## config.mk

```make
export PLATFORM = ihp-sg13g2
export DESIGN_NAME = fetch_unit
export DESIGN_NICKNAME = d
export VERILOG_FILES = /design/src/rtl/cpu_defs_pkg.sv /design/src/rtl/program_counter.sv /design/src/rtl/fetch_unit.sv
export SDC_FILE = /design/constraint.sdc
export NUM_CORES = 1
export LEC_CHECK = 0
export ABC_AREA = 1
export CAP_MARGIN = 20
export CORE_AREA = 22 22 113 116
export CTS_CLUSTER_SIZE = 6
export DETAILED_ROUTE_END_ITERATION = 12
export DIE_AREA = 0 0 135 138
export DONT_BUFFER_PORTS = 1
export PLACE_DENSITY = 0.65
export SLEW_MARGIN = 40
export SYNTH_ARGS = -nofsm -noshare
export SYNTH_HDL_FRONTEND = slang
export SYNTH_SLANG_ARGS = --single-unit
```

## constraint.sdc

```tcl
create_clock -name clk -period 3.65 [get_ports clk]
set_input_delay 0.73 -clock clk [delete_from_list [all_inputs] [get_ports clk]]
set_output_delay 0.73 -clock clk [all_outputs]
set_load 0.1 [all_outputs]
```

## src/rtl/cpu_defs_pkg.sv

```systemverilog
// Shared CPU definitions: widths, NOP encoding, instruction fields and
// fetch FSM state encodings.
package cpu_defs;

    localparam int ADDR_W = 8;
    localparam int DATA_W = 8;

    localparam logic [DATA_W-1:0] NOP_INSN = 8'hF0;

    // Instruction layout: [opcode4][rdest2][rsrc2/imm]
    localparam int OPC_HI  = 7;
    localparam int OPC_LO  = 4;
    localparam int RDST_HI = 3;
    localparam int RDST_LO = 2;
    localparam int RSRC_HI = 1;
    localparam int RSRC_LO = 0;

    typedef enum logic [1:0] {
        IDLE = 2'd0,
        RUN  = 2'd1,
        HALT = 2'd2
    } fetch_state_e;

    function automatic logic [3:0] opcode_of(input logic [DATA_W-1:0] insn);
        return insn[OPC_HI:OPC_LO];
    endfunction

endpackage

```

## src/rtl/program_counter.sv

```systemverilog
// Program counter: redirect load beats increment. With FETCH_WRAP_HALT_EN
// defined the counter sticks at its top value instead of wrapping.
module program_counter #(
    parameter int                ADDR_W   = cpu_defs::ADDR_W,
    parameter logic [ADDR_W-1:0] RESET_PC = '0
) (
    input  logic              clk,
    input  logic              rst_n,
    input  logic              load,
    input  logic [ADDR_W-1:0] load_pc,
    input  logic              inc,
    output logic [ADDR_W-1:0] pc
);

    localparam logic [ADDR_W-1:0] ONE    = {{(ADDR_W-1){1'b0}}, 1'b1};
    localparam logic [ADDR_W-1:0] PC_TOP = {ADDR_W{1'b1}};

    logic step;

`ifdef FETCH_WRAP_HALT_EN
    assign step = inc && (pc != PC_TOP);
`else
    assign step = inc;
`endif

    // PC register: load on redirect, else step on capture
    always_ff @(posedge clk or negedge rst_n) begin
        if (!rst_n)    pc <= RESET_PC;
        else if (load) pc <= load_pc;
        else if (step) pc <= pc + ONE;
    end

endmodule

```

## src/rtl/fetch_unit.sv

```systemverilog
// Instruction fetch stage: drives the PC as the memory address, registers
// the returned instruction into a one-entry slot with valid/ready handoff,
// handles redirects and keeps a saturating accepted-instruction count.
// Optional macro FETCH_WRAP_HALT_EN: halt after capturing at the top PC.
module fetch_unit #(
    parameter int                ADDR_W   = cpu_defs::ADDR_W,
    parameter int                DATA_W   = cpu_defs::DATA_W,
    parameter logic [ADDR_W-1:0] RESET_PC = '0,
    parameter logic [DATA_W-1:0] NOP_INSN = cpu_defs::NOP_INSN
) (
    input  logic              clk,
    input  logic              rst_n,
    input  logic              fetch_en,
    output logic [ADDR_W-1:0] address,
    input  logic [DATA_W-1:0] instruction,
    output logic [DATA_W-1:0] ir_out,
    output logic [ADDR_W-1:0] ir_pc,
    output logic              ir_valid,
    input  logic              ir_ready,
    input  logic              branch_valid,
    input  logic [ADDR_W-1:0] branch_target,
    output logic [15:0]       fetch_count,
    output logic              halted
);
    import cpu_defs::*;

    fetch_state_e      state, state_nx;
    logic [ADDR_W-1:0] pc;
    logic [15:0]       count_q;
    logic              slot_free, capture, accept;

    assign slot_free = !ir_valid || ir_ready;
    assign capture   = (state == RUN) && fetch_en && slot_free && !branch_valid;
    // A redirect flushes whatever is offered, so it is never counted.
    assign accept    = ir_valid && ir_ready && !branch_valid;

    program_counter #(
        .ADDR_W  (ADDR_W),
        .RESET_PC(RESET_PC)
    ) u_pc (
        .clk    (clk),
        .rst_n  (rst_n),
        .load   (branch_valid),
        .load_pc(branch_target),
        .inc    (capture),
        .pc     (pc)
    );

    assign address     = pc;
    assign fetch_count = count_q;

`ifdef FETCH_WRAP_HALT_EN
    logic at_top;
    assign at_top = (pc == {ADDR_W{1'b1}});
    assign halted = (state == HALT);
`else
    assign halted = 1'b0;
`endif

    // FSM state register
    always_ff @(posedge clk or negedge rst_n) begin
        if (!rst_n) state <= IDLE;
        else        state <= state_nx;
    end

    // FSM next state; a redirect in IDLE only moves the PC
    always_comb begin
        state_nx = state;
        case (state)
            IDLE: if (fetch_en && !branch_valid) state_nx = RUN;
            RUN: begin
                if (!fetch_en) state_nx = IDLE;
`ifdef FETCH_WRAP_HALT_EN
                else if (capture && at_top) state_nx = HALT;
            end
            HALT: if (branch_valid) state_nx = RUN;
`else
            end
`endif
            default: state_nx = IDLE;
        endcase
    end

    // Output slot: flush on redirect, load on capture, drain when consumed,
    // otherwise hold (stable while valid and not ready)
    always_ff @(posedge clk or negedge rst_n) begin
        if (!rst_n) begin
            ir_out   <= NOP_INSN;
            ir_pc    <= '0;
            ir_valid <= 1'b0;
        end else if (branch_valid) begin
            ir_out   <= NOP_INSN;
            ir_valid <= 1'b0;
        end else if (capture) begin
            ir_out   <= instruction;
            ir_pc    <= pc;
            ir_valid <= 1'b1;
        end else if (ir_valid && ir_ready) begin
            ir_out   <= NOP_INSN;
            ir_valid <= 1'b0;
        end
    end

    // Saturating count of instructions taken by the decoder
    always_ff @(posedge clk or negedge rst_n) begin
        if (!rst_n)                              count_q <= '0;
        else if (accept && (count_q != 16'hFFFF)) count_q <= count_q + 16'd1;
    end

endmodule
```

# == After elaboration in Yosys (flattened, before gate mapping) ==
# Index checks and enable logic that the tools add are counted.
# classes
add_sub_neg,2
n_eq_ne,4
muxes,11
n_bitwise,1
n_reduce_logical,15
# ops
cell,n
8-bit 2-to-1 mux,5
"16-bit by 1-bit adder with 16-bit output, second input constant",1
"16-bit inequality test, second input constant",1
"8-bit by 1-bit adder with 8-bit output, second input constant",1
1-bit logical AND,7
2-bit 2-to-1 mux,2
"2-bit inequality test, second input constant",2
2-bit case mux with 2 select lines,1
2-bit AND reduction,2
1-bit 2-to-1 mux,3
3-bit nonzero test,1
"2-bit by 1-bit == test with 1-bit output, second input constant",1
1-bit zero test,2
2-bit zero test,1
2-bit nonzero test,1
1-bit logical OR,1
1-bit inverter,1
# word_totals
regBits,43
input_bits,21

# == Depth between registers and ports, before layout ==
# Gate-level depths: netlist of run 1.
# logic_depth
ltp_word,6
mapped_depth,14
ltp_nobuf,14

# == Modules after synthesis ==
# From an unflattened synthesis of run 1, not the netlist that was laid out.
# hier_totals
cells_unflattened,228
area_unflattened_um2,3766.4
# by_module_without_submodules
module,n_inst,cells_per_inst,area_each_um2,seq_area_each_um2
fetch_unit,1,175,2961.1,1665.6
program_counter,1,53,805.3,391.9

# == Worst setup path after synthesis of run 1 ==
# Ideal clock, no wire load.
# synth_timing
path_type,flip-flop to flip-flop
from,register count_q[0] (netlist: fetch_count[0])
to,register count_q[5] (netlist: fetch_count[5])
setup_time_ns,0.129
t_arrival_ns,1.726
setup_slack_ns,1.795
stages_incl_launch_ff,12
path_buffers,1
period_less_slack_ns,1.855
path_cell_list,dfrbpq_1 nand2_2 nor3_2 nand4_1 nor3_2 nand3_1 nor3_2 nand2_2 nand2_2 buf_8 nand2_1 o21ai_1
# synth_between
elab_chain_len,2
word_cells_on_any_way,3
cone_classes,add/sub: 1; eq/ne: 1; reduce/logical: 1
# synth_lines
element,line,rtl
start: declaration,fetch_unit.sv:29,logic [15:0] count_q;
start signal: assignment,fetch_unit.sv:107,else if (accept && (count_q != 16'hFFFF)) count_q <= count_q + 16'd1;
branches (longest 2 deep; another with 16-bit by 1-bit adder with 16-bit output),-,
# Several ways; the timed one is not identified.
# A chain may end at the register's enable or synchronous reset.

# == Final worst setup path of run 1 ==
# layout_timing
from,register count_q[0] (netlist: fetch_count[0])
to,register count_q[9] (netlist: fetch_count[9])
# The elaborated chain is that of the path after synthesis.

==> results of run 1 <==
-- routing by layer --
| metal | GRT usage, % | share of wire [%] | vias up |
|---|---|---|---|
| Metal1 | - | - | 743 |
| Metal2 | 12.9 | 55 | 635 |
| Metal3 | 7.71 | 44 | 18 |
| Metal4 | 0 | 1.0 | 0 |
| Metal5 | 0 | 0 | - |
-- registers in the layout (all words and copies together), names as in the netlist --
signal	cells
ir_out	8
ir_valid	1
state	1
ir_pc	8
u_pc.pc	8
fetch_count	16
-- power by group --
| part | switching [mW] | total [mW] | internal (mW) |
|---|---|---|---|
| combinational | 0.0430 | 0.0709 | 0.0279 |
| sequential | 0.212 | 0.897 | 0.685 |
| clock | 0.106 | 0.202 | 0.0955 |
| total | 0.361 | 1.17 | 0.808 |
-- synth_stat cells, types with 2 or more instances --
| cell type | number |
|---|---|
| dfrbpq_1 | 42 |
| inv_1 | 35 |
| nand2_1 | 33 |
| o21ai_1 | 26 |
| nor2_1 | 18 |
| a21oi_1 | 12 |
| xnor2_1 | 12 |
| nand3_1 | 7 |
| a22oi_1 | 4 |
| buf_1 | 4 |
| nand2_2 | 4 |
| nand2b_1 | 3 |
| nor3_1 | 3 |
| nor3_2 | 3 |
| and2_1 | 2 |
| buf_8 | 2 |
-- placed cells by master (no fill, tap or decap) --
| master | n |
|---|---|
| nor2_1 | 18 |
| nand3_1 | 7 |
| nor3_1 | 3 |
| inv_1 | 41 |
| a22oi_1 | 4 |
| buf_4 | 9 |
| and2_1 | 2 |
| nand2b_1 | 3 |
| xor2_1 | 1 |
| xnor2_1 | 12 |
| nand4_1 | 1 |
| mux2_1 | 1 |
| inv_2 | 1 |
| buf_1 | 5 |
| a21o_1 | 1 |
| o21ai_1 | 26 |
| nand2_2 | 4 |
| nor2b_1 | 1 |
| dfrbpq_1 | 42 |
| tielo | 1 |
| nor3_2 | 3 |
| a21oi_1 | 12 |
| nand3b_1 | 1 |
| nand2_1 | 33 |
-- cell type report --
type                       count  area, um2
clock buffer                   9        131
timing repair buffer           5       36.3
multi-input combinational    133       1240
clock inverter                 6       32.7
sequential                    42       2060
fill                         483       4530
inverter                      36        198
tie                            1       7.26
-- worst register-to-register path, delay by kind of cell, from the launching register on --
kind	cells	stage delay, ns
AOI/OAI and AO/OA	1	0.05
DFF	1	0.50
buffers and inverters	2	0.34
and+or+nand+nor	9	1.32
-- worst paths after layout --
path	end	slack, ns	cells after the start
setup / recovery	fetch_count[9]	1.31	12
min in group asynchronous	u_pc.pc[3]	0.60	0
setup reg to reg	fetch_count[9]	1.31	12
max in group asynchronous	fetch_count[7]	3.01	0
hold / removal	state[0]	0.30	2
hold reg to reg	state[0]	0.30	2
-- stage by stage --
step / area, um2 / instances
after floorplan: 3580 / 218
after CTS: 3700 / 232
after detailed placement: 3540 / 217
final: 3700 / 232
after global placement: 3540 / 217
after global routing: 3700 / 232
-- cell families (layout without fill, tap and decap cells) --
kind of cell | after synthesis | after routing | share of synthesized area [%]
AOI/OAI and AO/OA | 43 | 43 | 11.2
other | 1 | 1 | 0.203
buffers and inverters | 42 | 56 | 7.66
DFF | 42 | 42 | 57.5
and+or+nand+nor | 76 | 76 | 17.6
xor gates and xnor gates | 13 | 13 | 5.27
muxes | 1 | 1 | 0.507
==> impl_metrics.py, run 1 <==
metrics = {
    "setup_path": {
        "crit_arrival_ns": 2.44,
        "critPathKind": "reg -> reg",
        "cpPeakStageDelay_ns": 0.50,
        "r2r_start": "fetch_count[0]",
        "critPathBufInv": 2,
        "crit_family": "simple AND/OR/NAND/NOR gates",
        "crit_fanout": 8,
        "crit_chain": "nand2_2 > nor3_2 > nand4_1 > nor3_2 > nand3_1 > nor3_2 > nand2_2 > nand2_2 > buf_1 > buf_1 > nand2_1 > o21ai_1",
        "worstSetupEndpointType": "flip-flop",
        "crit_required_ns": 3.75,
        "start_kind": "flip-flop",
        "worst_path_max_delay_cell": "dfrbpq_1",
        "crit_start": "fetch_count[0]",
    },
    "timing": {
        "fin_crit_ns": 2.34,
        "slew_headroom_pct": 79.5,
        "finalSetupTns_ns": 0,
        "skew_ns": 0.00459,
        "final.hold.worst_slack_ns": 0.297,
        "max_freq_mhz": 427,
        "setup_viol": 0,
        "maxSlewViolCount": 0,
        "fin_crit_sh_pct": 64.1,
        "hold_viol": 0,
        "drv_fanout": 0,
        "rsz0062_at_grt": "false",
        "timing.final.ws_setup_ns": 1.31,
        "worst_slew_pin_slew_ns": 0.513,
    },
    "routing": {
        "dr_wl_metal4_um": 67,
        "wire_per_inst_um": 27.7,
        "post-route-drc-count": 0,
        "metal2_length_um": 3520,
        "ant_nets": 0,
        "vias": 1396,
        "routed-wl-metal3_um": 2830,
        "drt_iter0_drc": 67,
        "routed_wl_um": 6430,
        "first_pass_iters": 4,
        "via_per_inst": 6.02,
    },
    "clock_network": {
        "cts_resized": 0,
        "ctsHtreeMaxLevel": 3,
        "cts_buffers": 9,
        "ctsLongestPathBuffers": 2,
        "cts_setup_buffers": 0,
        "cts.hold.buffers_added": 0,
        "clock_latency_ns": 0.23,
        "cts_tree": "done",
        "clock-sinks": 42,
        "path_clk_slew_ns": 0.04,
        "root_buffer": "buf_4",
    },
    "placed_design": {
        "place_congestion": 0.510,
        "io_buffer_count": 0,
        "place_ws_ns": 1.32,
        "hpwl_um": 4910,
    },
    "min_path": {
        "hold_class": "reg -> reg",
        "hp-start": "state[0]",
    },
    "die": {
        "nWellTaps": 0,
        "fp.dieW_um": 135,
        "io-pin-count": 63,
        "num_rows": 24,
        "dieArea_um2": 18600,
        "core_um2": 8230,
        "start_util_pct": 43.5,
        "die_height_um": 138,
    },
    "grt": {
        "grt_use_total_pct": 5.01,
        "gr-total-overflow": 0,
        "first_global_vias": 1439,
        "grt_max_degree": 43,
        "grt_pass1_wl_um": 9840,
        "grt_antenna_before_repair": 0,
    },
    "logic_synthesis": {
        "seq_area_frac_synth_pct": 57.5,
        "synth_top_cells_by_area": "dfrbpq_1, nand2_1, o21ai_1, inv_1, xnor2_1",
        "synth_seq_cells": 42,
        "synth_top_cell_by_area": "dfrbpq_1",
        "synthFlopType": "dfrbpq_1",
        "avgSynthCellArea_um2": 16.4,
        "syn_nets": 239,
        "syn_inst": 218,
        "synth_top_area_share_pct": 57.5,
        "syn_area_um2": 3580,
        "yosys_warnings": 1,
        "yosys.cell_types.count": 24,
    },
    "power": {
        "p_leak_nw": 299,
        "worst_ir_drop_vdd_uv": 5670,
        "power.density_nw_per_um2": 316,
        "p_total_mw": 1.17,
    },
    "flow_run": {
        "max-cap-violations": 0,
    },
    "status": {
        "status": "complete, no violations",
    },
    "final_layout": {
        "syn_to_final_growth_pct": 3.45,
        "antenna_cells": 0,
        "drive_gt1_share_pct": 7.33,
        "final_nets": 249,
        "fin_util_pct": 45.0,
    },
}
(Power assumes the default switching activity.)
==> run 2, diff against run 1 <==
Settings changed: PLACE_DENSITY 0.65 to 0.67.
Clock period 3.65 ns to 2 ns, I/O delays scaled along.
==> run 2 against run 1 <==
Effect of this change: non-clock buffer count is 23 higher; global-route usage is 0.28 points higher; critical endpoint is now fetch_count[5]; design area is 4.5% higher; clock skew is 0.00080 ns lower; die area stayed put; first-iteration DRC count is 1.5% higher.
==> impl_metrics.py, run 2 (synthesized netlist as in run 1, its figures left out) <==
metrics = {
    "status": {
        "status": "complete, no violations",
    },
    "clock_network": {
        "ctsLongestPathBuffers": 2,
        "ctsHtreeMaxLevel": 3,
        "path_clk_slew_ns": 0.05,
        "clock-sinks": 42,
        "clock_latency_ns": 0.23,
        "cts.hold.buffers_added": 0,
        "root_buffer": "buf_4",
        "cts_tree": "done",
        "cts_setup_buffers": 0,
        "cts_buffers": 9,
        "cts_resized": 0,
    },
    "setup_path": {
        "crit_end": "fetch_count[5]",
        "r2r_cells": 11,
        "cpPeakStageDelay_ns": 0.24,
        "start_kind": "flip-flop",
        "rrSetupSlack_ns": 0.22,
        "worstSetupEndpointType": "flip-flop",
        "critPathKind": "reg -> reg",
        "crit_arrival_ns": 1.87,
        "r2r_start": "fetch_count[1]",
        "crit_start": "fetch_count[1]",
        "r2r-end": "fetch_count[5]",
        "worst_path_max_delay_cell": "nand4_1",
        "crit_required_ns": 2.10,
        "crit_fanout": 8,
        "crit_chain": "nand2_2 > nor3_2 > nand4_1 > nor3_2 > nand3_1 > nor3_2 > nand2_2 > nand2_2 > buf_1 > nand2_1 > o21ai_1",
    },
    "timing": {
        "final.hold.worst_slack_ns": 0.249,
        "setup_viol": 0,
        "fin_crit_sh_pct": 88.8,
        "maxSlewViolCount": 0,
        "finalSetupTns_ns": 0,
        "hold_viol": 0,
        "drv_fanout": 0,
        "slew_headroom_pct": 79.8,
        "rsz0062_at_grt": "false",
        "worst_slew_pin_slew_ns": 0.507,
        "skew_ns": 0.00379,
        "max_freq_mhz": 563,
        "fin_crit_ns": 1.78,
    },
    "routing": {
        "ant_nets": 0,
        "first_pass_iters": 4,
        "wire_per_inst_um": 26.8,
        "drt_iter0_drc": 68,
        "post-route-drc-count": 0,
        "via_per_inst": 5.77,
        "routed_wl_um": 6850,
        "vias": 1471,
    },
    "grt": {
        "gr-total-overflow": 0,
        "grt_pass1_wl_um": 10400,
        "first_global_vias": 1496,
        "grt_antenna_before_repair": 0,
        "grt_max_degree": 43,
        "grt_use_total_pct": 5.29,
    },
    "placed_design": {
        "place_congestion": 0.499,
        "io_buffer_count": 0,
        "dp.cells": 240,
        "hpwl_um": 5340,
    },
    "power": {
        "worst_ir_drop_vdd_uv": 2580,
        "power.density_nw_per_um2": 557,
        "p_leak_nw": 283,
    },
    "die": {
        "fp.dieW_um": 135,
        "nWellTaps": 0,
        "start_util_pct": 43.5,
        "dieArea_um2": 18600,
        "core_um2": 8230,
        "io-pin-count": 63,
        "die_height_um": 138,
        "num_rows": 24,
    },
    "final_layout": {
        "drive_gt1_share_pct": 6.67,
        "antenna_cells": 0,
        "final_common_cell": "dfrbpq_1",
        "final_nets": 272,
        "largest_reg_flops": 16,
        "most-common-layout-cells": "dfrbpq_1, inv_1, nand2_1, buf_1, o21ai_1",
        "stdcell_count": 255,
        "syn_to_final_growth_pct": 8.11,
    },
    "min_path": {
        "hold_class": "in -> reg",
        "whs_path_depth": 1,
    },
    "flow_run": {
        "max-cap-violations": 0,
    },
}
-- run 2: changes by cell type in the layout (fill, tap and decap cells not counted) --
| cell | change |
|---|---|
| buf_1 | +23 |
-- run 2: worst max-delay path: cells and delay by family, from the launching register on --
kind            cells  cell delay (ns)
buf+inv             1             0.18
simple gates        9             1.21
flops               1             0.20
compound gates      1             0.06
-- run 2: worst min-delay path by stage --
stage,from,slack [ns],to
CTS,instruction[5],0.24,ir_out[5]
finish,branch_valid,0.25,state[0]
global placement,state[0],0.28,state[0]
floorplan,state[0],0.26,state[0]
global route,instruction[5],0.22,ir_out[5]
detailed placement,ir_out[5],0.28,ir_out[5]
-- run 2: metrics by stage --
step                power, mW  cell area (um2)  setup slack [ns]  utilization [%]
finish                   2.16             3870             0.224             47.0
floorplan                1.74             3580             0.145                -
global route             2.23             3870            0.0211             47.0
CTS                      2.18             3870             0.223             47.0
global placement         1.80             3710             0.353             45.0
detailed placement       1.81             3710             0.254             45.0
-- run 2: area by class of cell --
cell class | count | area [um2]
inverter | 36 | 198
clock inverter | 6 | 32.7
timing repair buffer | 28 | 203
multi-input combinational | 133 | 1240
sequential | 42 | 2060
fill | 505 | 4360
tie | 1 | 7.26
clock buffer | 9 | 131
-- run 2: power breakdown --
group          total, mW  switching [mW]  internal, mW
combinational      0.320           0.257        0.0627
sequential          1.46           0.216          1.25
clock              0.370           0.196         0.174
total               2.16           0.669          1.49
-- run 2: per-layer routing --
layer / up-vias / routed length, um / global-route usage (%)
Metal5: - / 0 / 0
Metal4: 0 / 97 / 0
Metal3: 24 / 2880 / 7.65
Metal2: 654 / 3870 / 14.2
Metal1: 793 / - / -
==> run 3, diff against run 2 <==
Clock period 2 ns to 1.6 ns, I/O delays scaled along.
==> run 3 against run 2 <==
Effect of this change: die area stayed put; sequential share of layout area is 2.3 points lower; register-to-register slack worse by 0.15 ns; sequential cell count stayed put; critical path depth stayed put; clock-buffer cell count is 1 higher; hold slack worse by 0.080 ns; critical endpoint is now fetch_count[9].
==> impl_metrics.py, run 3 (synthesized netlist as in run 1, its figures left out) <==
metrics = {
    "die": {
        "num_rows": 24,
        "core_um2": 8230,
        "dieArea_um2": 18600,
        "start_util_pct": 43.5,
        "io-pin-count": 63,
        "die_height_um": 138,
        "nWellTaps": 0,
        "fp.dieW_um": 135,
    },
    "timing": {
        "timing.final.ws_setup_ns": 0.0733,
        "max_freq_mhz": 655,
        "hold_viol": 0,
        "rsz0062_at_grt": "true",
        "fin_crit_sh_pct": 95.4,
        "fin_crit_ns": 1.53,
        "setup_viol": 0,
        "final.hold.worst_slack_ns": 0.169,
        "slew_headroom_pct": 79.9,
        "skew_ns": 0.00801,
        "drv_fanout": 0,
        "worst_slew_pin_slew_ns": 0.503,
        "maxSlewViolCount": 0,
    },
    "clock_network": {
        "ctsHtreeMaxLevel": 3,
        "clock_latency_ns": 0.23,
        "path_clk_slew_ns": 0.04,
        "cts_buffers": 9,
        "cts_tree": "done",
        "ctsLongestPathBuffers": 2,
        "clock-sinks": 42,
        "root_buffer": "buf_4",
    },
    "grt": {
        "grt_use_total_pct": 5.44,
        "first_global_vias": 1568,
        "grt_pass1_wl_um": 10700,
        "gr-total-overflow": 0,
        "grt_antenna_before_repair": 0,
        "grt_max_degree": 43,
    },
    "setup_path": {
        "worstSetupEndpointType": "flip-flop",
        "rrSetupSlack_ns": 0.07,
        "start_kind": "flip-flop",
        "r2r_start": "fetch_count[0]",
        "crit_required_ns": 1.70,
        "r2r_cells": 11,
        "crit_fanout": 8,
        "critPathKind": "reg -> reg",
        "r2r-end": "fetch_count[9]",
        "crit_arrival_ns": 1.63,
    },
    "min_path": {
        "holdPathEnd": "state[0]",
        "hp-start": "branch_valid",
        "whs_path_depth": 1,
        "hold_class": "in -> reg",
    },
    "final_layout": {
        "num-fill-cells": 512,
        "antenna_cells": 0,
        "final_nets": 288,
        "final_common_cell": "buf_1",
        "most-common-layout-cells": "buf_1, inv_1, dfrbpq_1, nand2_1, o21ai_1",
        "largest_reg_flops": 16,
        "drive_gt1_share_pct": 12.1,
        "syn_to_final_growth_pct": 13.5,
    },
    "flow_run": {
        "max-cap-violations": 0,
    },
    "power": {
        "worst_ir_drop_vdd_uv": 6120,
        "p_leak_nw": 270,
        "power.density_nw_per_um2": 671,
    },
    "placed_design": {
        "place_ws_ns": -0.0259,
        "io_buffer_count": 0,
        "place_congestion": 0.511,
        "hpwl_um": 5340,
    },
    "routing": {
        "post-route-drc-count": 0,
        "routed_wl_um": 7080,
        "drt_iter0_drc": 96,
        "vias": 1513,
        "wire_per_inst_um": 26.0,
        "first_pass_iters": 4,
        "via_per_inst": 5.56,
        "ant_nets": 0,
    },
    "status": {
        "status": "complete, no violations",
    },
}
==> run 3: changes by cell type in the layout (fill, tap and decap cells not counted), sizes merged <==
cell  before  now
buf       37   54
==> run 3: through the flow <==
stage / cell area (um2) / power (mW) / utilization [%] / setup TNS (ns) / std cells
6_report: 4060 / 2.73 / 49.4 / 0 / 272
5_1_grt: 4060 / 2.83 / 49.4 / -0.549 / 272
4_1_cts: 3940 / 2.75 / 47.9 / 0 / 263
3_5_place_dp: 3770 / 2.27 / 45.8 / -0.0857 / 246
3_3_place_gp: 3770 / 2.26 / 45.8 / 0 / 246
2_1_floorplan: 3590 / 2.18 / - / -0.670 / 218
==> run 3: worst max-delay path by stage <==
stage	start	to	slack, ns	cells past startpoint
after floorplan	fetch_count[1]	fetch_count[9]	-0.07	11
after global placement	fetch_count[1]	fetch_count[2]	0.07	11
after detailed placement	fetch_count[1]	fetch_count[2]	-0.03	11
after CTS	fetch_count[1]	fetch_count[2]	0.03	11
after global routing	fetch_count[0]	fetch_count[5]	-0.07	11
final	fetch_count[0]	fetch_count[9]	0.07	11
==> run 3: critical path: stages (launching register included) <==
cell and delay (ns):
dfrbpq_2 0.19, nand2_2 0.07, nor3_2 0.11, nand4_1 0.15, nor3_2 0.16, nand3_1 0.15
nor3_2 0.15, nand2_2 0.08, nand2_2 0.11, buf_8 0.11, nand2_1 0.05, o21ai_1 0.05
==> run 3: metal layers <==
layer | global-route usage (%) | routed length, um
Metal2 | 14.2 | 4110
Metal3 | 8.17 | 2890
Metal5 | 0 | 0
Metal4 | 0 | 83
==> run 3: cell type report <==
type / count / area, um2 / area share (%)
Multi-Input combinational cell: 133 / 1260 / 31.1
Clock inverter: 6 / 32.7 / 0.804
Tie cell: 1 / 7.26 / 0.179
Timing Repair Buffer: 44 / 354 / 8.71
Sequential cell: 42 / 2070 / 50.9
Clock buffer: 10 / 138 / 3.39
Inverter: 36 / 198 / 4.87
==> run 3: repair_timing <==
action	in CTS	in global routing
gates resized for setup	0	11
hold buffers	0	0
setup buffers	1	9
gates cloned	0	0
pin swaps	1	6
setup endpoints to repair	6	8
==> run 3: where the power goes <==
| group | switching [mW] | total (mW) | internal, mW |
|---|---|---|---|
| Combinational | 0.338 | 0.426 | 0.0878 |
| Clock | 0.247 | 0.472 | 0.225 |
| Sequential | 0.259 | 1.83 | 1.57 |
| Total | 0.844 | 2.73 | 1.88 |
